Note: the PDK is modified. The flow below ran on IHP SG13G2 with a modified .lib file, in which the cells' delays, pin capacitances and power were randomly rescaled. The results are therefore not those of the original IHP SG13G2. The other PDK files (.lef, .gds, wire RC) are unchanged.

$ cat src/rtl/hu_audiodec_dma_rd_arbiter_if.sv
// Bundle of the two requester ports and the ESP DMA read ctrl/chnl port.
// master: arbiter side. slave: requesters + DMA engine side.
interface hu_audiodec_dma_rd_arbiter_if #(
  parameter int DATA_W = 64,
  parameter int LEN_W  = 32
);
  logic              rq0_ctrl_valid;
  logic              rq0_ctrl_ready;
  logic [LEN_W-1:0]  rq0_ctrl_index;
  logic [LEN_W-1:0]  rq0_ctrl_length;
  logic [2:0]        rq0_ctrl_size;
  logic              rq0_chnl_valid;
  logic              rq0_chnl_ready;

  logic              rq1_ctrl_valid;
  logic              rq1_ctrl_ready;
  logic [LEN_W-1:0]  rq1_ctrl_index;
  logic [LEN_W-1:0]  rq1_ctrl_length;
  logic [2:0]        rq1_ctrl_size;
  logic              rq1_chnl_valid;
  logic              rq1_chnl_ready;

  logic [DATA_W-1:0] rq_chnl_data;

  logic              dma_read_ctrl_valid;
  logic              dma_read_ctrl_ready;
  logic [LEN_W-1:0]  dma_read_ctrl_data_index;
  logic [LEN_W-1:0]  dma_read_ctrl_data_length;
  logic [2:0]        dma_read_ctrl_data_size;
  logic              dma_read_chnl_valid;
  logic              dma_read_chnl_ready;
  logic [DATA_W-1:0] dma_read_chnl_data;

  logic              grant;
  logic              busy;

  modport master (
    input  rq0_ctrl_valid, rq0_ctrl_index, rq0_ctrl_length, rq0_ctrl_size, rq0_chnl_ready,
    input  rq1_ctrl_valid, rq1_ctrl_index, rq1_ctrl_length, rq1_ctrl_size, rq1_chnl_ready,
    output rq0_ctrl_ready, rq0_chnl_valid, rq1_ctrl_ready, rq1_chnl_valid, rq_chnl_data,
    output dma_read_ctrl_valid, dma_read_ctrl_data_index, dma_read_ctrl_data_length,
    output dma_read_ctrl_data_size, dma_read_chnl_ready,
    input  dma_read_ctrl_ready, dma_read_chnl_valid, dma_read_chnl_data,
    output grant, busy
  );

  modport slave (
    output rq0_ctrl_valid, rq0_ctrl_index, rq0_ctrl_length, rq0_ctrl_size, rq0_chnl_ready,
    output rq1_ctrl_valid, rq1_ctrl_index, rq1_ctrl_length, rq1_ctrl_size, rq1_chnl_ready,
    input  rq0_ctrl_ready, rq0_chnl_valid, rq1_ctrl_ready, rq1_chnl_valid, rq_chnl_data,
    input  dma_read_ctrl_valid, dma_read_ctrl_data_index, dma_read_ctrl_data_length,
    input  dma_read_ctrl_data_size, dma_read_chnl_ready,
    output dma_read_ctrl_ready, dma_read_chnl_valid, dma_read_chnl_data,
    input  grant, busy
  );
endinterface

$ cat src/rtl/hu_audiodec_dma_rd_arbiter.sv
// Two-requester arbiter for the audio decoder's DMA read path; beats pass through unregistered.
// Define HU_DMA_RD_ARB_FIXED_PRIO_EN for fixed priority (requester 0 wins ties); default is round-robin.
module hu_audiodec_dma_rd_arbiter #(
  parameter int DATA_W = 64,
  parameter int LEN_W  = 32
) (
  input  logic clk,
  input  logic rst,
  hu_audiodec_dma_rd_arbiter_if.master bus
);

  typedef enum logic [1:0] {IDLE, CTRL, DATA} state_t;

  state_t            state, state_nxt;
  logic              grant_q;
  logic [LEN_W-1:0]  index_q, length_q, cnt_q;
  logic [2:0]        size_q;
  logic              any_req, win, sel_ready, ctrl_hs, beat_hs;
  logic [DATA_W-1:0] data_p0;

  assign any_req = bus.rq0_ctrl_valid | bus.rq1_ctrl_valid;

  always_comb begin
    win = bus.rq1_ctrl_valid;
    if (bus.rq0_ctrl_valid && bus.rq1_ctrl_valid) begin
`ifdef HU_DMA_RD_ARB_FIXED_PRIO_EN
      win = 1'b0;
`else
      win = ~grant_q;
`endif
    end
  end

  assign sel_ready = grant_q ? bus.rq1_chnl_ready : bus.rq0_chnl_ready;
  assign ctrl_hs   = (state == CTRL) && bus.dma_read_ctrl_ready;
  assign beat_hs   = (state == DATA) && bus.dma_read_chnl_valid && sel_ready;

  always_comb begin
    state_nxt               = state;
    bus.rq0_ctrl_ready      = 1'b0;
    bus.rq1_ctrl_ready      = 1'b0;
    bus.dma_read_ctrl_valid = 1'b0;
    bus.dma_read_chnl_ready = 1'b0;
    bus.rq0_chnl_valid      = 1'b0;
    bus.rq1_chnl_valid      = 1'b0;
    case (state)
      IDLE: begin
        if (any_req) begin
          state_nxt = CTRL;
          if (win) bus.rq1_ctrl_ready = 1'b1;
          else     bus.rq0_ctrl_ready = 1'b1;
        end
      end
      CTRL: begin
        bus.dma_read_ctrl_valid = 1'b1;
        if (bus.dma_read_ctrl_ready)
          state_nxt = (length_q == '0) ? IDLE : DATA;
      end
      DATA: begin
        bus.dma_read_chnl_ready = sel_ready;
        if (grant_q) bus.rq1_chnl_valid = bus.dma_read_chnl_valid;
        else         bus.rq0_chnl_valid = bus.dma_read_chnl_valid;
        if (beat_hs && cnt_q == LEN_W'(1))
          state_nxt = IDLE;
      end
      default: state_nxt = IDLE;
    endcase
  end

  // Command capture at grant, beat counter loaded on the ctrl handshake
  always_ff @(posedge clk) begin
    if (!rst) begin
      state    <= IDLE;
      grant_q  <= 1'b1;
      index_q  <= '0;
      length_q <= '0;
      size_q   <= '0;
      cnt_q    <= '0;
    end else begin
      state <= state_nxt;
      if (state == IDLE && any_req) begin
        grant_q  <= win;
        index_q  <= win ? bus.rq1_ctrl_index  : bus.rq0_ctrl_index;
        length_q <= win ? bus.rq1_ctrl_length : bus.rq0_ctrl_length;
        size_q   <= win ? bus.rq1_ctrl_size   : bus.rq0_ctrl_size;
      end
      if (ctrl_hs)
        cnt_q <= length_q;
      else if (beat_hs && cnt_q != '0)
        cnt_q <= cnt_q - LEN_W'(1);
    end
  end

  assign data_p0                       = bus.dma_read_chnl_data;
  assign bus.rq_chnl_data              = data_p0;
  assign bus.dma_read_ctrl_data_index  = index_q;
  assign bus.dma_read_ctrl_data_length = length_q;
  assign bus.dma_read_ctrl_data_size   = size_q;
  assign bus.grant                     = grant_q;
  assign bus.busy                      = (state != IDLE);

endmodule

$ cat src/flat_wrapper.sv
// flat-port wrapper written by rule: the top's interface ports become plain ports
module hu_audiodec_dma_rd_arbiter_flat 
#(
  parameter int DATA_W = 64,
  parameter int LEN_W  = 32
)
  (clk, rst, bus_rq0_ctrl_valid, bus_rq0_ctrl_index, bus_rq0_ctrl_length, bus_rq0_ctrl_size, bus_rq0_chnl_ready, bus_rq1_ctrl_valid, bus_rq1_ctrl_index, bus_rq1_ctrl_length, bus_rq1_ctrl_size, bus_rq1_chnl_ready, bus_rq0_ctrl_ready, bus_rq0_chnl_valid, bus_rq1_ctrl_ready, bus_rq1_chnl_valid, bus_rq_chnl_data, bus_dma_read_ctrl_valid, bus_dma_read_ctrl_data_index, bus_dma_read_ctrl_data_length, bus_dma_read_ctrl_data_size, bus_dma_read_chnl_ready, bus_dma_read_ctrl_ready, bus_dma_read_chnl_valid, bus_dma_read_chnl_data, bus_grant, bus_busy);
  hu_audiodec_dma_rd_arbiter_if #(.DATA_W(DATA_W), .LEN_W(LEN_W)) bus_i ();
  input  logic clk;
  input  logic rst;
  input wire logic [$bits(bus_i.rq0_ctrl_valid)-1:0] bus_rq0_ctrl_valid;
  input wire logic [$bits(bus_i.rq0_ctrl_index)-1:0] bus_rq0_ctrl_index;
  input wire logic [$bits(bus_i.rq0_ctrl_length)-1:0] bus_rq0_ctrl_length;
  input wire logic [$bits(bus_i.rq0_ctrl_size)-1:0] bus_rq0_ctrl_size;
  input wire logic [$bits(bus_i.rq0_chnl_ready)-1:0] bus_rq0_chnl_ready;
  input wire logic [$bits(bus_i.rq1_ctrl_valid)-1:0] bus_rq1_ctrl_valid;
  input wire logic [$bits(bus_i.rq1_ctrl_index)-1:0] bus_rq1_ctrl_index;
  input wire logic [$bits(bus_i.rq1_ctrl_length)-1:0] bus_rq1_ctrl_length;
  input wire logic [$bits(bus_i.rq1_ctrl_size)-1:0] bus_rq1_ctrl_size;
  input wire logic [$bits(bus_i.rq1_chnl_ready)-1:0] bus_rq1_chnl_ready;
  output wire logic [$bits(bus_i.rq0_ctrl_ready)-1:0] bus_rq0_ctrl_ready;
  output wire logic [$bits(bus_i.rq0_chnl_valid)-1:0] bus_rq0_chnl_valid;
  output wire logic [$bits(bus_i.rq1_ctrl_ready)-1:0] bus_rq1_ctrl_ready;
  output wire logic [$bits(bus_i.rq1_chnl_valid)-1:0] bus_rq1_chnl_valid;
  output wire logic [$bits(bus_i.rq_chnl_data)-1:0] bus_rq_chnl_data;
  output wire logic [$bits(bus_i.dma_read_ctrl_valid)-1:0] bus_dma_read_ctrl_valid;
  output wire logic [$bits(bus_i.dma_read_ctrl_data_index)-1:0] bus_dma_read_ctrl_data_index;
  output wire logic [$bits(bus_i.dma_read_ctrl_data_length)-1:0] bus_dma_read_ctrl_data_length;
  output wire logic [$bits(bus_i.dma_read_ctrl_data_size)-1:0] bus_dma_read_ctrl_data_size;
  output wire logic [$bits(bus_i.dma_read_chnl_ready)-1:0] bus_dma_read_chnl_ready;
  input wire logic [$bits(bus_i.dma_read_ctrl_ready)-1:0] bus_dma_read_ctrl_ready;
  input wire logic [$bits(bus_i.dma_read_chnl_valid)-1:0] bus_dma_read_chnl_valid;
  input wire logic [$bits(bus_i.dma_read_chnl_data)-1:0] bus_dma_read_chnl_data;
  output wire logic [$bits(bus_i.grant)-1:0] bus_grant;
  output wire logic [$bits(bus_i.busy)-1:0] bus_busy;
  assign bus_i.rq0_ctrl_valid = bus_rq0_ctrl_valid;
  assign bus_i.rq0_ctrl_index = bus_rq0_ctrl_index;
  assign bus_i.rq0_ctrl_length = bus_rq0_ctrl_length;
  assign bus_i.rq0_ctrl_size = bus_rq0_ctrl_size;
  assign bus_i.rq0_chnl_ready = bus_rq0_chnl_ready;
  assign bus_i.rq1_ctrl_valid = bus_rq1_ctrl_valid;
  assign bus_i.rq1_ctrl_index = bus_rq1_ctrl_index;
  assign bus_i.rq1_ctrl_length = bus_rq1_ctrl_length;
  assign bus_i.rq1_ctrl_size = bus_rq1_ctrl_size;
  assign bus_i.rq1_chnl_ready = bus_rq1_chnl_ready;
  assign bus_rq0_ctrl_ready = bus_i.rq0_ctrl_ready;
  assign bus_rq0_chnl_valid = bus_i.rq0_chnl_valid;
  assign bus_rq1_ctrl_ready = bus_i.rq1_ctrl_ready;
  assign bus_rq1_chnl_valid = bus_i.rq1_chnl_valid;
  assign bus_rq_chnl_data = bus_i.rq_chnl_data;
  assign bus_dma_read_ctrl_valid = bus_i.dma_read_ctrl_valid;
  assign bus_dma_read_ctrl_data_index = bus_i.dma_read_ctrl_data_index;
  assign bus_dma_read_ctrl_data_length = bus_i.dma_read_ctrl_data_length;
  assign bus_dma_read_ctrl_data_size = bus_i.dma_read_ctrl_data_size;
  assign bus_dma_read_chnl_ready = bus_i.dma_read_chnl_ready;
  assign bus_i.dma_read_ctrl_ready = bus_dma_read_ctrl_ready;
  assign bus_i.dma_read_chnl_valid = bus_dma_read_chnl_valid;
  assign bus_i.dma_read_chnl_data = bus_dma_read_chnl_data;
  assign bus_grant = bus_i.grant;
  assign bus_busy = bus_i.busy;
  hu_audiodec_dma_rd_arbiter #(.DATA_W(DATA_W), .LEN_W(LEN_W)) u_core (.clk(clk), .rst(rst), .bus(bus_i));
endmodule
$ cat config.mk
export PLATFORM = ihp-sg13g2
export DESIGN_NAME = hu_audiodec_dma_rd_arbiter_flat
export DESIGN_NICKNAME = d
export VERILOG_FILES = /design/src/rtl/hu_audiodec_dma_rd_arbiter_if.sv /design/src/rtl/hu_audiodec_dma_rd_arbiter.sv /design/src/flat_wrapper.sv
export SDC_FILE = /design/constraint.sdc
export NUM_CORES = 1
export LEC_CHECK = 0
export ABC_CLOCK_PERIOD_IN_PS = 2400
export BUFFER_PORTS_ARGS = -buffer_cell sg13g2_buf_2
export CAP_MARGIN = 0
export CORE_MARGIN = 24
export CORE_UTILIZATION = 45
export DETAILED_ROUTE_END_ITERATION = 10
export LIB_FILES = /design/modified/sg13g2_stdcell_typ_1p20V_25C.lib
export PLACE_DENSITY_LB_ADDON = 0.3
export SLEW_MARGIN = 0
export SYNTH_ARGS = -nofsm -noshare
export SYNTH_HDL_FRONTEND = slang
export SYNTH_SLANG_ARGS = --single-unit
$ cat constraint.sdc
create_clock -name clk -period 2.4 [get_ports clk]
set_input_delay 0.48 -clock clk [delete_from_list [all_inputs] [get_ports clk]]
set_output_delay 0.48 -clock clk [all_outputs]
set_load 0.005 [all_outputs]
$ cat ihp-sg13g2_excerpts/config.mk
# From ihp-sg13g2/config.mk (excerpt)
# A value set with ?= is a default, which the design's own settings replace.
export DONT_USE_CELLS += \
sg13g2_lgcp_1 \
sg13g2_sighold \
sg13g2_slgcp_1 \
sg13g2_dfrbp_2
export CORE_MARGIN ?= 17.5
export PLACE_DENSITY ?= 0.65
export MIN_ROUTING_LAYER    ?= Metal2
export MAX_ROUTING_LAYER    ?= Metal5
$ cat ihp-sg13g2_excerpts/tech.lef
# From ihp-sg13g2/lef/sg13g2_tech.lef (excerpt)
LAYER Metal2
  TYPE ROUTING ;
  DIRECTION VERTICAL ;
  PITCH 0.48 ;
  WIDTH 0.20 ;
END Metal2
LAYER Metal3
  TYPE ROUTING ;
  DIRECTION HORIZONTAL ;
  PITCH 0.42 ;
  WIDTH 0.20 ;
END Metal3
LAYER Metal4
  TYPE ROUTING ;
  DIRECTION VERTICAL ;
  PITCH 0.48 ;
  WIDTH 0.20 ;
END Metal4
LAYER Metal5
  TYPE ROUTING ;
  DIRECTION HORIZONTAL ;
  PITCH 0.42 ;
  WIDTH 0.20 ;
END Metal5
# From ihp-sg13g2/lef/sg13g2_stdcell.lef (excerpt)
SITE CoreSite
  CLASS CORE ;
  SIZE 0.48 BY 3.78 ;
END CoreSite
$ cat ihp-sg13g2_excerpts/setRC.tcl
# From ihp-sg13g2/setRC.tcl (excerpt)
# Resistance in kohm and capacitance in pF, per um of wire. Final timing uses extracted values instead.
set_layer_rc -layer Metal2 -resistance 2.53519E-03 -capacitance 1.69121E-04
set_layer_rc -layer Metal3 -resistance 1.54329E-03 -capacitance 1.82832E-04
set_layer_rc -layer Metal4 -resistance 6.31424E-04 -capacitance 1.66454E-04
set_layer_rc -layer Metal5 -resistance 6.84051E-04 -capacitance 8.57431E-05
set_wire_rc -signal -resistance 2.07259E-03 -capacitance 1.73072E-04
set_wire_rc -clock -resistance 2.48603E-03 -capacitance 1.44812E-04
$ cat ihp-sg13g2_excerpts/modified/cells.lib
/* modified .lib: these are not the original PDK's values */
/* An excerpt, not the whole library; the values are the modified ones that the flow read. It holds,
   for a selection of cell families, the type with the most instances after synthesis (run 1). Some
   cells of the worst setup path after layout (run 1) are included. Some of that path's arcs have
   their delay table, with only the index points near the path's slews and loads. Of an arc's
   conditions, only those that set its delay on the path are kept. The other tables are samples, cut
   to their first index points. Other cells, attributes and tables are omitted. */
/* /design/modified/sg13g2_stdcell_typ_1p20V_25C.lib (modified) */
library (sg13g2_stdcell_typ_1p20V_25C) {
  delay_model : table_lookup;
  capacitive_load_unit (1,pf);
  leakage_power_unit : "1pW";
  time_unit : "1ns";
  voltage_unit : "1V";
  input_threshold_pct_fall : 50;
  input_threshold_pct_rise : 50;
  nom_voltage : 1.2;
  output_threshold_pct_fall : 50;
  output_threshold_pct_rise : 50;
  slew_lower_threshold_pct_fall : 20;
  slew_lower_threshold_pct_rise : 20;
  slew_upper_threshold_pct_fall : 80;
  slew_upper_threshold_pct_rise : 80;
  power_lut_template (POWER_7x7ds1) {
    variable_1 : input_transition_time;
    variable_2 : total_output_net_capacitance;
  }
  lu_table_template (TIMING_DELAY_7x7ds1) {
    variable_1 : input_net_transition;
    variable_2 : total_output_net_capacitance;
  }
  power_lut_template (passive_POWER_7x1ds1) {
    variable_1 : input_transition_time;
  }
  cell (sg13g2_a21oi_1) {
    area : 9.072;
    cell_leakage_power : 83.5682;
    pin (Y) {
      direction : "output";
      function : "!((A1*A2)+B1)";
      max_capacitance : 0.3;
      timing () {
        related_pin : "A2";
        timing_sense : negative_unate;
        timing_type : combinational;
        cell_rise (TIMING_DELAY_7x7ds1) {
          index_1 ("0.0186, 0.0966");
          index_2 ("0.001, 0.0234, 0.039");
          values ( \
            "0.0708797, 0.240522, 0.357069", \
            "0.107231, 0.283332, 0.400061" \
          );
        }
      }
      internal_power () {
        related_pin : "B1";
        rise_power (POWER_7x7ds1) {
          index_1 ("0.0186, 0.0966, 0.174");
          index_2 ("0.001, 0.0234");
          values ( \
            "0.00306464, 0.00367611", \
            "0.00298341, 0.00333601", \
            "0.00319386, 0.0032314" \
          );
        }
      }
    }
    pin (A1) {
      direction : "input";
      capacitance : 0.00331531;
      rise_capacitance : 0.00328451;
      fall_capacitance : 0.00334611;
    }
    pin (A2) {
      direction : "input";
      capacitance : 0.00335444;
      rise_capacitance : 0.0034054;
      fall_capacitance : 0.00330348;
    }
    pin (B1) {
      direction : "input";
      capacitance : 0.00316612;
      rise_capacitance : 0.00324368;
      fall_capacitance : 0.00308857;
    }
  }
  cell (sg13g2_and2_1) {
    area : 9.072;
    cell_leakage_power : 89.4465;
    pin (X) {
      direction : "output";
      function : "(A*B)";
      max_capacitance : 0.3;
      timing () {
        related_pin : "A";
        timing_sense : positive_unate;
        timing_type : combinational;
        cell_rise (TIMING_DELAY_7x7ds1) {
          index_1 ("0.0186, 0.0966, 0.174");
          index_2 ("0.001, 0.0234");
          values ( \
            "0.0895016, 0.182361", \
            "0.132958, 0.227131", \
            "0.161475, 0.256763" \
          );
        }
      }
    }
    pin (A) {
      direction : "input";
      capacitance : 0.00272054;
      rise_capacitance : 0.00272248;
      fall_capacitance : 0.00271859;
    }
    pin (B) {
      direction : "input";
      capacitance : 0.00271365;
      rise_capacitance : 0.00277077;
      fall_capacitance : 0.00265653;
    }
  }
  cell (sg13g2_buf_1) {
    area : 7.2576;
    cell_leakage_power : 75.0156;
    pin (X) {
      direction : "output";
      function : "A";
      max_capacitance : 0.3;
      timing () {
        related_pin : "A";
        timing_sense : positive_unate;
        timing_type : combinational;
        cell_rise (TIMING_DELAY_7x7ds1) {
          index_1 ("0.3294, 0.6408");
          index_2 ("0.0234, 0.039");
          values ( \
            "0.222974, 0.270805", \
            "0.273909, 0.321329" \
          );
        }
      }
      internal_power () {
        related_pin : "A";
        rise_power (POWER_7x7ds1) {
          index_1 ("0.0186, 0.0966, 0.174");
          index_2 ("0.001, 0.0234");
          values ( \
            "0.00560013, 0.00600193", \
            "0.00533419, 0.00566353", \
            "0.00537142, 0.00561302" \
          );
        }
      }
    }
    pin (A) {
      direction : "input";
      capacitance : 0.0024671;
      rise_capacitance : 0.00249908;
      fall_capacitance : 0.00243511;
    }
  }
  cell (sg13g2_dfrbpq_1) {
    area : 48.9888;
    cell_leakage_power : 336.941;
    pin (Q) {
      direction : "output";
      function : "IQ";
      max_capacitance : 0.3;
      timing () {
        related_pin : "CLK";
        timing_sense : non_unate;
        timing_type : rising_edge;
        cell_fall (TIMING_DELAY_7x7ds1) {
          index_1 ("0.0186, 0.0966");
          index_2 ("0.001, 0.0234, 0.039");
          values ( \
            "0.143485, 0.19448, 0.22667", \
            "0.178461, 0.229573, 0.261891" \
          );
        }
      }
    }
    pin (CLK) {
      direction : "input";
      capacitance : 0.00315744;
      rise_capacitance : 0.00338506;
      fall_capacitance : 0.00289187;
      internal_power () {
        rise_power (passive_POWER_7x1ds1) {
          index_1 ("0.0186, 0.0966, 0.174");
          values ( \
            "0.0148027, 0.0142851, 0.0143204" \
          );
        }
      }
    }
    pin (D) {
      direction : "input";
      capacitance : 0.00161837;
      rise_capacitance : 0.00160686;
      fall_capacitance : 0.00162988;
    }
    pin (RESET_B) {
      direction : "input";
      capacitance : 0.00579879;
      rise_capacitance : 0.00581011;
      fall_capacitance : 0.00578935;
    }
    ff (IQ,IQN) {
      clear : "RESET_B'";
      clocked_on : "CLK";
      next_state : "D";
    }
  }
  cell (sg13g2_inv_1) {
    area : 5.4432;
    cell_leakage_power : 51.6626;
    pin (Y) {
      direction : "output";
      function : "!(A)";
      max_capacitance : 0.3;
      timing () {
        related_pin : "A";
        timing_sense : negative_unate;
        timing_type : combinational;
        cell_rise (TIMING_DELAY_7x7ds1) {
          index_1 ("0.0186, 0.0966, 0.174");
          index_2 ("0.001, 0.0234, 0.039");
          values ( \
            "0.0197421, 0.081501, 0.123012", \
            "0.0382401, 0.122284, 0.165448", \
            "0.0474809, 0.154589, 0.202788" \
          );
        }
      }
    }
    pin (A) {
      direction : "input";
      capacitance : 0.00240866;
      rise_capacitance : 0.00245213;
      fall_capacitance : 0.0023652;
    }
  }
  cell (sg13g2_mux2_1) {
    area : 18.144;
    cell_leakage_power : 179.827;
    pin (X) {
      direction : "output";
      function : "(!S*A0)+(S*A1)";
      max_capacitance : 0.3;
      timing () {
        related_pin : "A0";
        timing_sense : positive_unate;
        timing_type : combinational;
        cell_rise (TIMING_DELAY_7x7ds1) {
          index_1 ("0.0186, 0.0966, 0.174");
          index_2 ("0.001, 0.0234, 0.039");
          values ( \
            "0.0847611, 0.160528, 0.208152", \
            "0.122863, 0.198986, 0.246714", \
            "0.14879, 0.225872, 0.273753" \
          );
        }
      }
    }
    pin (A0) {
      direction : "input";
      capacitance : 0.00291958;
      rise_capacitance : 0.00296416;
      fall_capacitance : 0.00287498;
    }
    pin (A1) {
      direction : "input";
      capacitance : 0.00302884;
      rise_capacitance : 0.00307325;
      fall_capacitance : 0.00298444;
    }
    pin (S) {
      direction : "input";
      capacitance : 0.00530283;
      rise_capacitance : 0.00535142;
      fall_capacitance : 0.00525423;
    }
  }
  cell (sg13g2_nand2_1) {
    area : 7.2576;
    cell_leakage_power : 83.683;
    pin (Y) {
      direction : "output";
      function : "!(A*B)";
      max_capacitance : 0.3;
    }
    pin (A) {
      direction : "input";
      capacitance : 0.00294365;
      rise_capacitance : 0.00298619;
      fall_capacitance : 0.0029011;
    }
    pin (B) {
      direction : "input";
      capacitance : 0.00303768;
      rise_capacitance : 0.00315795;
      fall_capacitance : 0.0029174;
    }
  }
  cell (sg13g2_nand4_1) {
    area : 10.8864;
    pin (Y) {
      direction : "output";
      function : "!(A*B*C*D)";
      max_capacitance : 0.3;
      timing () {
        related_pin : "C";
        timing_sense : negative_unate;
        timing_type : combinational;
        cell_fall (TIMING_DELAY_7x7ds1) {
          index_1 ("0.174, 0.3294");
          index_2 ("0.001, 0.0234");
          values ( \
            "0.106804, 0.272458", \
            "0.129836, 0.313192" \
          );
        }
      }
    }
    pin (A) {
      direction : "input";
      capacitance : 0.00292845;
      rise_capacitance : 0.00296052;
      fall_capacitance : 0.00289637;
    }
    pin (B) {
      direction : "input";
      capacitance : 0.00307055;
      rise_capacitance : 0.00316912;
      fall_capacitance : 0.00297196;
    }
    pin (C) {
      direction : "input";
      capacitance : 0.00308965;
      rise_capacitance : 0.00320119;
      fall_capacitance : 0.00297811;
    }
    pin (D) {
      direction : "input";
      capacitance : 0.00305933;
      rise_capacitance : 0.0031837;
      fall_capacitance : 0.00293497;
    }
  }
  cell (sg13g2_nor2_1) {
    area : 7.2576;
    cell_leakage_power : 77.1189;
    pin (Y) {
      direction : "output";
      function : "!(A+B)";
      max_capacitance : 0.3;
    }
    pin (A) {
      direction : "input";
      capacitance : 0.00367922;
      rise_capacitance : 0.00364474;
      fall_capacitance : 0.00371371;
    }
    pin (B) {
      direction : "input";
      capacitance : 0.00353206;
      rise_capacitance : 0.00362125;
      fall_capacitance : 0.00344286;
    }
  }
  cell (sg13g2_nor2_2) {
    area : 10.8864;
    pin (Y) {
      direction : "output";
      function : "!(A+B)";
      max_capacitance : 0.3;
      timing () {
        related_pin : "A";
        timing_sense : negative_unate;
        timing_type : combinational;
        cell_fall (TIMING_DELAY_7x7ds1) {
          index_1 ("0.0966, 0.174");
          index_2 ("0.001, 0.0234, 0.039");
          values ( \
            "0.0611124, 0.114958, 0.142113", \
            "0.0788611, 0.149735, 0.183854" \
          );
        }
      }
    }
    pin (A) {
      direction : "input";
      capacitance : 0.00702202;
      rise_capacitance : 0.0069667;
      fall_capacitance : 0.00707734;
    }
    pin (B) {
      direction : "input";
      capacitance : 0.00678123;
      rise_capacitance : 0.00695886;
      fall_capacitance : 0.00660359;
    }
  }
  cell (sg13g2_o21ai_1) {
    area : 9.072;
    cell_leakage_power : 82.316;
    pin (Y) {
      direction : "output";
      function : "!((A1+A2)*B1)";
      max_capacitance : 0.3;
      timing () {
        related_pin : "A2";
        timing_sense : negative_unate;
        timing_type : combinational;
        cell_rise (TIMING_DELAY_7x7ds1) {
          index_1 ("0.0966, 0.174, 0.3294, 0.6408");
          index_2 ("0.001, 0.0234, 0.039");
          values ( \
            "0.122177, 0.350269, 0.500005", \
            "0.150873, 0.398645, 0.54899", \
            "0.192273, 0.488574, 0.647779", \
            "0.253375, 0.632154, 0.82066" \
          );
        }
      }
    }
    pin (A1) {
      direction : "input";
      capacitance : 0.00367499;
      rise_capacitance : 0.00377596;
      fall_capacitance : 0.00357402;
    }
    pin (A2) {
      direction : "input";
      capacitance : 0.00364125;
      rise_capacitance : 0.00384502;
      fall_capacitance : 0.00343749;
    }
    pin (B1) {
      direction : "input";
      capacitance : 0.0034985;
      rise_capacitance : 0.00359659;
      fall_capacitance : 0.00340041;
    }
  }
  cell (sg13g2_or3_2) {
    area : 14.5152;
    cell_leakage_power : 88.6002;
    pin (X) {
      direction : "output";
      function : "(A+B+C)";
      max_capacitance : 0.6;
      timing () {
        related_pin : "A";
        timing_sense : positive_unate;
        timing_type : combinational;
        cell_rise (TIMING_DELAY_7x7ds1) {
          index_1 ("0.0186, 0.0966");
          index_2 ("0.001, 0.0468, 0.078");
          values ( \
            "0.0945752, 0.18812, 0.243907", \
            "0.150171, 0.244613, 0.300239" \
          );
        }
      }
    }
    pin (A) {
      direction : "input";
      capacitance : 0.00284426;
      rise_capacitance : 0.00285338;
      fall_capacitance : 0.00283513;
    }
    pin (B) {
      direction : "input";
      capacitance : 0.00277369;
      rise_capacitance : 0.00281196;
      fall_capacitance : 0.00273543;
    }
    pin (C) {
      direction : "input";
      capacitance : 0.00263638;
      rise_capacitance : 0.0027445;
      fall_capacitance : 0.00252826;
    }
  }
  cell (sg13g2_tiehi) {
    area : 7.2576;
    cell_leakage_power : 40.0656;
    pin (L_HI) {
      direction : "output";
      function : "1";
    }
  }
  cell (sg13g2_xnor2_1) {
    area : 14.5152;
    cell_leakage_power : 132.442;
    pin (Y) {
      direction : "output";
      function : "!(A^B)";
      max_capacitance : 0.3;
      timing () {
        related_pin : "B";
        timing_sense : positive_unate;
        timing_type : combinational;
        when : "A";
        cell_fall (TIMING_DELAY_7x7ds1) {
          index_1 ("0.0186, 0.0966");
          index_2 ("0.001, 0.0234");
          values ( \
            "0.0985577, 0.22357", \
            "0.142422, 0.270741" \
          );
        }
      }
    }
    pin (A) {
      direction : "input";
      capacitance : 0.00624019;
      rise_capacitance : 0.00627703;
      fall_capacitance : 0.00620335;
    }
    pin (B) {
      direction : "input";
      capacitance : 0.00564802;
      rise_capacitance : 0.00567167;
      fall_capacitance : 0.00562438;
    }
  }
}
# results with the modified .lib
# After elaboration in Yosys (flattened, before gate mapping)
# Cells that the tools add are included.
# word_totals
ff_bits,102
input_bits,206
output_inout_bits,139
word_cells,52
# op_classes
n_addsub,1
eq_ne,6
mux,24
bitwise,2
reduce_logical,13
# op_table
op,n
$mux W32,4
$eq A32 B1 Y1 const B,1
$logic_not A32 Y1,1
$reduce_bool A32 Y1,1
$sub A32 B1 Y32 const B,1
$mux W1,14
$mux W2,4
$logic_and A1 B1 Y1,7
$pmux W2 S3,1
$ne A2 B2 Y1 const B,2
$reduce_bool A2 Y1,2
$mux W3,1
$reduce_and A3 Y1,1
$eq A2 B1 Y1 const B,1
$eq A2 B2 Y1 const B,1
$logic_not A2 Y1,1
$ne A2 B1 Y1 const B,1
$not A1 Y1,1
$or A1 B1 Y1,1

# Longest topological paths before layout
# Gate-level depths: netlist (run 1).
# depth
ltp_word,6
mapped_depth,9
depth_no_buf,6

# Least setup slack after synthesis (run 1)
# OpenSTA, ideal clock, no wires.
# synth_path
kind,input to register
startpoint,input bus_rq0_chnl_ready
endpoint,register u_core.cnt_q[24]
setup_ns,0.127
t_arrival_ns,1.587
t_required_ns,2.273
slack_ns,0.686
cell_stages,8
n_path_buf,2
cell_sequence,mux2_1 > and3_1 > buf_8 > o21ai_1 > buf_4 > nor4_2 > xnor2_1 > a21oi_1
# synth_via
elab_chain_cells,4
# synth_rtl
item,line_no,source
"start, declared",flat_wrapper.sv:15,input wire logic [$bits(bus_i.rq0_chnl_ready)-1:0] bus_rq0_chnl_ready;
$mux W1,hu_audiodec_dma_rd_arbiter.sv:34,assign sel_ready = grant_q ? bus.rq1_chnl_ready : bus.rq0_chnl_ready;
$logic_and A1 B1 Y1,hu_audiodec_dma_rd_arbiter.sv:36,assign beat_hs = (state == DATA) && bus.dma_read_chnl_valid && sel_ready;
$logic_and A1 B1 Y1,hu_audiodec_dma_rd_arbiter.sv:89,else if (beat_hs && cnt_q != '0)
$reduce_bool A2 Y1 (no source line),n/a,
"end signal, assigned",hu_audiodec_dma_rd_arbiter.sv:88,cnt_q <= length_q;
"end signal, assigned",hu_audiodec_dma_rd_arbiter.sv:90,cnt_q <= cnt_q - LEN_W'(1);
"end, declared",hu_audiodec_dma_rd_arbiter.sv:16,"logic [LEN_W-1:0] index_q, length_q, cnt_q;"
# No other way between the ends.
# A chain may end at the register's enable or synchronous reset.

# Final worst setup path (run 1)
# layout_path
startpoint,register u_core.cnt_q[12]
endpoint,register u_core.cnt_q[12]
# layout_via
elab_chain_cells,3
word_cells_on_any_way,6
cone_classes,add/sub (1); mux (2); reduce/logical (3)
# layout_rtl
item,line_no
$sub A32 B1 Y32 / $reduce_bool A32 Y1 (equally long branches),"hu_audiodec_dma_rd_arbiter.sv:90, hu_audiodec_dma_rd_arbiter.sv:89"
$mux W32 / $logic_and A1 B1 Y1 (equally long branches),hu_audiodec_dma_rd_arbiter.sv:89
$mux W32 / $reduce_bool A2 Y1 (equally long branches),n/a
# Several ways; a longest one is shown, not always the timed one. The select of a mux whose other input is x is not followed.

# The excerpt's cells in the synthesized netlist (run 1)
# synth_cells_by_type
cell,n,total_area_um2
a21oi_1,144,1306.4
buf_1,109,791.1
dfrbpq_1,102,4996.9
nand2_1,80,580.6
nor2_1,61,442.7
o21ai_1,28,254.0
and2_1,10,90.7
inv_1,10,54.4
nand4_1,8,87.1
xnor2_1,5,72.6
mux2_1,4,72.6
nor2_2,3,32.7
or3_2,1,14.5
tiehi,1,7.3
types not in the excerpt (22),170,1932.9
total,736,10736.4

# Slew, load and delay along the final worst setup path (run 1)
# With extracted wires. A load is pins plus wire; the timer also models wire resistance, so a delay can differ from the table's value at that load.
# layout_path_start
kind,register to register
launch_clk_at_ns,0.3482
# layout_path_arcs
cell,pins,edges,wire_delay_in_ns,input_transition_ns,load_cap_pF,cell_delay_ns
dfrbpq_1,CLK to Q,rise to fall,0.0000,0.0342,0.0348,0.2248
nor4_2,A to Y,fall to rise,0.0004,0.1042,0.0184,0.3033
nand4_1,C to Y,rise to fall,0.0002,0.2591,0.0202,0.2696
o21ai_1,A2 to Y,fall to rise,0.0003,0.2289,0.0196,0.3856
buf_1,A to X,rise to rise,0.0000,0.3398,0.0333,0.2548
nor2_2,A to Y,rise to fall,0.0006,0.1571,0.0204,0.1331
xnor2_1,B to Y,fall to fall,0.0003,0.0887,0.0048,0.1597
a21oi_1,A2 to Y,fall to rise,0.0000,0.0785,0.0021,0.1070
# layout_path_end
t_arrival_ns,2.1878
t_required_ns,2.6286
slack_ns,0.4408

# results with the modified .lib
==> summary.txt, run 1 <==
drt wl/cell: 27.8 µm
H-tree depth: 4
initial core utilization: 46.1%
synthesized flop and latch total: 102
Ports: 345
Sink Count: 102
simple-gate share of the synthesized area: 23.2%
grt ovf: 0
fill count: 1310
Max-Cap Viols: 0
post-synthesis sequential area ratio: 46.5%
compound-gate portion of the synthesized area: 19.2%
largest net degree at the start of global routing: 17
Hold Fails Final Rpt: 0
Metal4 wire length: 563 µm
WL Metal2: 15600 µm
Post-Syn Area: 0.0107 mm²
Hold Buf Count CTS: 0
register area: 0.00500 mm²
CP peak stage delay: 0.39 ns
Die Ht: 202 µm
Tap Count: 0
Pwr Density: 420 mW/mm²
Hold Path Class: flip-flop to flip-flop
Unique masters post-synth: 36
hold wc startpoint: u_core.bus.dma_read_ctrl_data_index[2]
ANT cells: 0
max-fanout violation count: 1
max_slew headroom: 84.7%
CTS buffer count: 17
vias: 5759
fin crit period: 1.96 ns
Die Area: 0.0410 mm²
Worst Path Required: 2.63 ns
hold endpoint: u_core.bus.dma_read_ctrl_data_index[2]
Crit Reg-Reg Startpoint: u_core.cnt_q[12]
clk buf depth: 2
GPL Wtd Cong: 0.598
failing checks: fanout limit
DP HPWL: 23900 µm
CP delay by family, top: simple AND/OR/NAND/NOR gates
multi-input logic area: 0.00477 mm²
share of cells above drive strength 1: 26.1%
Finished Cell Area: 0.0139 mm²
DP Area: 0.0131 mm²
period utilization: 81.6%
All-Layer GR Usage: 9.30%
DR iter-0 viols: 263
CTS tree: built
leak pwr: 460 nW
Yosys Warn Count: 1
total negative setup slack: 0 ns
synthesis-to-finish area growth: 29.6%
1st-pass router iterations: 4
largest family of logic cells by synthesized area: simple AND/OR/NAND/NOR gates
clk_skew: 0.00737 ns
Antenna Violating Nets Remaining: 0
RR Endpoint: u_core.cnt_q[12]
Worst-path clk slew: 0.03 ns
post_cts resized: 0
status: complete, but fails checks
RSZ-0062 raised after global routing: no
Avg Cell Area, Syn: 14.6 µm²
Die W: 202 µm
commonest non-fill, non-tap cell in the layout: buf_2
Final setup viols: 0
flop2flop setup slack: 0.44 ns
uppermost routed layer: Metal4
Critical Path Source Type: flip-flop
routed vias/inst: 5.55
drt total wl: 28900 µm
FMAX: 510 MHz
first-pass GRT wire length: 43300 µm
nets: 1235
Worst Hold Depth: 2
Metal3 routed WL: 12600 µm
Synth Instances: 736
XOR/XNOR share of the synthesized area: 1.35%
commonest non-fill, non-tap cells in the layout: buf_2 (233), a21oi_1 (144), dfrbpq_1 (102), tiehi (102), nand2_1 (80)
area share of the largest cell type after synthesis: 46.5%
dominant cells by area after synthesis: dfrbpq_1 (47%), a21oi_1 (12%), buf_1 (7.4%), nand2_1 (5.4%), nor2_1 (4.1%)
Yosys top cell by area: dfrbpq_1
R2R cell count: 7
Pins Over Slew Limit: 0
Root Buffer: buf_8
Final WS setup: 0.441 ns
worst-skew pair later-pin latency: 0.35 ns
cell-by-cell trace of the critical path: nor4_2, nand4_1, o21ai_1, buf_1, nor2_2, xnor2_1, a21oi_1
setup bufs post-CTS: 0
Slowest cell on crit path: o21ai_1
Worst Tran Pin Value: 0.384 ns
row count: 40
PortBufs: 216
VDD IR max: 5.68 mV
core footprint: 0.0233 mm²
Setup crit end kind: flip-flop
Critical Path Fanout Max: 5
pre-CTS setup slack: 0.389 ns
DRC: 0
vias in the first global route: 6159
crit path DAT: 2.19 ns
mux share of post-synthesis cell area: 0.676%
worst path bufs/invs: 1
initial antenna violation count: 0
CP Class: flip-flop to flip-flop
==> report_power, final <==
part	switching, mW	internal, mW
registers	0.0985	3.33
clock network	0.543	1.06
logic	0.459	0.359
total	1.10	4.75
==> cell families after synthesis <==
family | Yosys count
and+or+nand+nor | 277
AOI/OAI and AO/OA | 215
buffers and inverters | 127
DFF | 102
xor gates and xnor gates | 10
muxes | 4
other | 1
==> worst reg2reg max path, stage by stage (launching register included) <==
cell      delay [ns]
dfrbpq_1        0.22
nor4_2          0.30
nand4_1         0.27
o21ai_1         0.39
buf_1           0.25
nor2_2          0.13
xnor2_1         0.16
a21oi_1         0.11
==> synth_stat cells <==
master and number:
nand3_1 14, buf_2 3, a21oi_2 2, nor4_2 8, nor4_1 13, nor2_1 61
xnor2_1 5, nand2_2 2, nor3_1 12, nand3b_1 4, buf_1 109, o21ai_1 28
a22oi_1 33, buf_4 3, nor2b_2 1, or3_1 1, and4_1 2, dfrbpq_1 102
a221oi_1 7, nor2b_1 2, or4_1 1, a21o_1 1, tiehi 1, mux2_1 4
a21oi_1 144, nor2_2 3, nor3_2 3, inv_1 10, xor2_1 5, and3_1 5
and2_1 10, buf_8 2, nand4_1 8, nand2b_1 46, nand2_1 80, or3_2 1
==> how the worst max path moves through the flow <==
stage	from	end	slack [ns]	depth (start not counted)
2_1_floorplan	bus_rq0_chnl_ready	u_core.cnt_q[24]	0.69	8
3_3_place_gp	bus_rq1_ctrl_valid	u_core.bus.dma_read_ctrl_data_length[15]	0.42	11
3_5_place_dp	bus_rq1_ctrl_valid	u_core.bus.dma_read_ctrl_data_length[27]	0.39	8
4_1_cts	u_core.state[1]	bus_rq0_ctrl_ready	0.40	4
5_1_grt	u_core.cnt_q[12]	u_core.cnt_q[12]	0.21	7
6_report	u_core.cnt_q[12]	u_core.cnt_q[12]	0.44	7
==> metal layers <==
| layer | vias up | track usage, % |
|---|---|---|
| Metal1 | 3064 | - |
| Metal2 | 2596 | 23.2 |
| Metal3 | 99 | 14.8 |
| Metal4 | 0 | 0.0638 |
| Metal5 | - | 0 |
==> sequential cells by signal (all words and copies together) (netlist names) <==
name and cells:
u_core.bus.dma_read_ctrl_data_length 32, u_core.state 2, u_core.bus.grant 1, u_core.bus.dma_read_ctrl_data_size 3
u_core.cnt_q 32, u_core.bus.dma_read_ctrl_data_index 32
==> per-stage QoR <==
stage	power [mW]	std cells	hold slack [ns]	utilization (%)
2_1_floorplan	3.96	837	0.277	-
3_3_place_gp	4.26	1010	0.278	56.1
3_5_place_dp	4.27	1010	0.284	56.1
4_1_cts	5.87	1037	0.294	59.7
5_1_grt	6.04	1037	0.315	59.7
6_report	5.85	1037	0.289	59.7
==> cell type report <==
class                   instances  share of cell area [%]
repair buffers                290                    18.1
inverters                      10                   0.391
flip-flops and latches        102                    35.9
tie cells                     102                    5.32
clock buffers                  27                    6.04
multi-input cells             506                    34.3
Note: power is estimated with default switching activity, not from simulation.
==> run 2: changes to the inputs <==
ABC_AREA = 1   (was default)
ABC_CLOCK_PERIOD_IN_PS = 1600   (was 2400)
clock period = 1.6 ns   (was 2.4 ns; I/O delays follow)
# results with the modified .lib
==> run 2 against run 1 <==
Compared with the run above: the flow still finishes with violations (fanout limit); sequential power rose by 52%; global-route usage down 0.26 points; clock skew up 0.0015 ns; worst setup slack got worse by 0.33 ns; critical path type unchanged; critical endpoint is now u_core.cnt_q[15]; largest cell class is now multi-input gates.
==> summary.txt, run 2 <==
status: complete, but fails checks
failing checks: fanout limit
routed vias/inst: 4.95
drt total wl: 30800 µm
GPL Wtd Cong: 0.580
area share of the largest cell type after synthesis: 41.3%
Metal3 routed WL: 13300 µm
row count: 42
WHS: 0.202 ns
DRC: 0
Non-Filler Instances: 1329
Critical Path Fanout Max: 8
initial core utilization: 46.6%
post-synthesis sequential area ratio: 41.3%
placed instance count: 1298
Yosys top cell by area: dfrbpq_1
fill count: 1560
largest net degree at the start of global routing: 17
commonest non-fill, non-tap cell in the layout: nand2_1
initial antenna violation count: 0
period utilization: 93.2%
crit path DAT: 1.73 ns
max-fanout violation count: 1
ANT cells: 0
Comb power frac: 17.6%
Switching Share: 20.0%
synthesis-to-finish area growth: 27.2%
Pins Over Slew Limit: 0
DP HPWL: 26100 µm
Hold Fails Final Rpt: 0
worst-skew pair later-pin latency: 0.35 ns
H-tree depth: 4
fin crit period: 1.49 ns
Root Buffer: buf_8
P_int: 7.41 mW
synthesized flop and latch total: 102
core footprint: 0.0260 mm²
FMAX: 671 MHz
Worst Tran Pin Value: 0.388 ns
Unique masters post-synth: 25
grt ovf: 0
Reg power frac: 56.2%
commonest non-fill, non-tap cells in the layout: nand2_1 (341), buf_2 (240), nand3_1 (151)
RSZ-0062 raised after global routing: yes
nets: 1527
Crit Reg-Reg Startpoint: u_core.cnt_q[0]
clk_skew: 0.00887 ns
Metal4 wire length: 712 µm
CTS tree: built
final core occ: 59.3%
vias: 6577
Setup crit end kind: flip-flop
pre-CTS setup slack: 0.0936 ns
1st-pass router iterations: 4
first-pass GRT wire length: 45900 µm
drt wl/cell: 23.1 µm
Synth Instances: 1007
clk buf depth: 2
Hold Buf Count CTS: 0
leak pwr: 521 nW
multi-input logic area: 0.00526 mm²
Tap Count: 0
hold wc startpoint: rst
Max-Cap Viols: 0
PortBufs: 216
max_slew headroom: 84.5%
WL Metal2: 16700 µm
Hold Path Class: input port to flip-flop
VDD IR max: 28.4 mV
Pwr Density: 601 mW/mm²
Antenna Violating Nets Remaining: 0
total negative setup slack: 0 ns
Worst Path Required: 1.84 ns
Clk pwr share: 26.2%
CP Class: flip-flop to flip-flop
share of cells above drive strength 1: 22.0%
register area: 0.00500 mm²
Post-Syn Area: 0.0121 mm²
DR iter-0 viols: 311
Ports: 345
Die Area: 0.0450 mm²
top cells by count, synth: nand2_1 (341), nand3_1 (151), inv_1 (150)
Worst-path clk slew: 0.04 ns
Yosys Warn Count: 1
net load switching power: 1.85 mW
Final WS setup: 0.109 ns
Critical Path Source Type: flip-flop
Die Ht: 212 µm
top-count cell post-synth: nand2_1
CTS buffer count: 17
Die W: 212 µm
Worst setup startpoint: u_core.cnt_q[0]
flop2flop setup slack: 0.11 ns
Top FF cell, synth: dfrbpq_1
dominant cells by area after synthesis: dfrbpq_1 (41%), nand2_1 (20%), nand3_1 (11%), inv_1 (6.7%), buf_1 (6.0%)
All-Layer GR Usage: 9.04%
Sink Count: 102
Final setup viols: 0
Avg Cell Area, Syn: 12.0 µm²
vias in the first global route: 6819
run 2: changes by cell type after synthesis, sizes merged, moves of 15 or more:
cell / delta
nor3: -15
nand2b: +15
nand3: +137
nor2: -47
inv: +146
a22oi: -33
nand2: +279
a21oi: -146
run 2: power groups by stage:
stage                     registers (mW)  clock network (mW)  logic, mW
after floorplan                     5.20                   0       1.10
after global placement              5.25                   0       1.59
after detailed placement            5.25                   0       1.61
after CTS                           5.21                2.47       1.62
after global routing                5.23                2.56       1.82
final                               5.20                2.43       1.63
run 2: critical path, stage by stage, from the launching register on:
cell and delay [ns]:
dfrbpq_1 0.20, nor2_2 0.14, nand2_2 0.09, nor2_2 0.14, nand2_2 0.09, inv_4 0.04, nand3_1 0.10, nand2_2 0.06
nand2_2 0.14, buf_2 0.19, nand2_1 0.05, nand2_1 0.04, nand3_1 0.03, nand2_1 0.04, inv_1 0.03
run 2: final cells by class:
type                    count  area share [%]
tie cells                 102            4.81
repair buffers            306            17.3
flip-flops and latches    102            32.4
inverters                 156            5.83
clock buffers              27            5.45
multi-input cells         636            34.2
run 2: per-layer routing:
layer / vias up / global-route usage, % / share of wire (%)
Metal5: - / 0 / 0.16
Metal4: 4 / 0.127 / 2.3
Metal3: 127 / 14.3 / 43
Metal2: 2833 / 22.6 / 54
Metal1: 3613 / - / -
run 2: what timing repair did:
item | in CTS | in global routing
gates resized for setup | 0 | 3
endpoints found under the setup margin | 1 | 16
gates cloned | 0 | 0
setup buffers | 1 | 3
pin swaps | 0 | 1
run 2: logic make-up (layout without fill, tap and decap cells):
kind of cell / Yosys count / count (layout) / share of synthesized area, %
other: 1 / 102 / 0.0600
and+or+nand+nor: 616 / 616 / 41.7
muxes: 1 / 1 / 0.150
xor gates and xnor gates: 4 / 4 / 0.480
AOI/OAI and AO/OA: 15 / 15 / 1.12
buffers and inverters: 268 / 489 / 15.2
DFF: 102 / 102 / 41.3
run 2: worst paths after layout:
check | cells after the start | end
max reg2reg | 14 | u_core.cnt_q[15]
max | 14 | u_core.cnt_q[15]
min reg2reg | 3 | u_core.bus.dma_read_ctrl_data_index[12]
min | 3 | u_core.bus.dma_read_ctrl_data_length[24]
run 2: through the flow:
step / power, mW / area [µm²]
3_5_place_dp: 6.87 / 14500
5_1_grt: 9.61 / 15400
2_1_floorplan: 6.31 / 12800
4_1_cts: 9.30 / 15400
6_report: 9.26 / 15400
3_3_place_gp: 6.84 / 14500
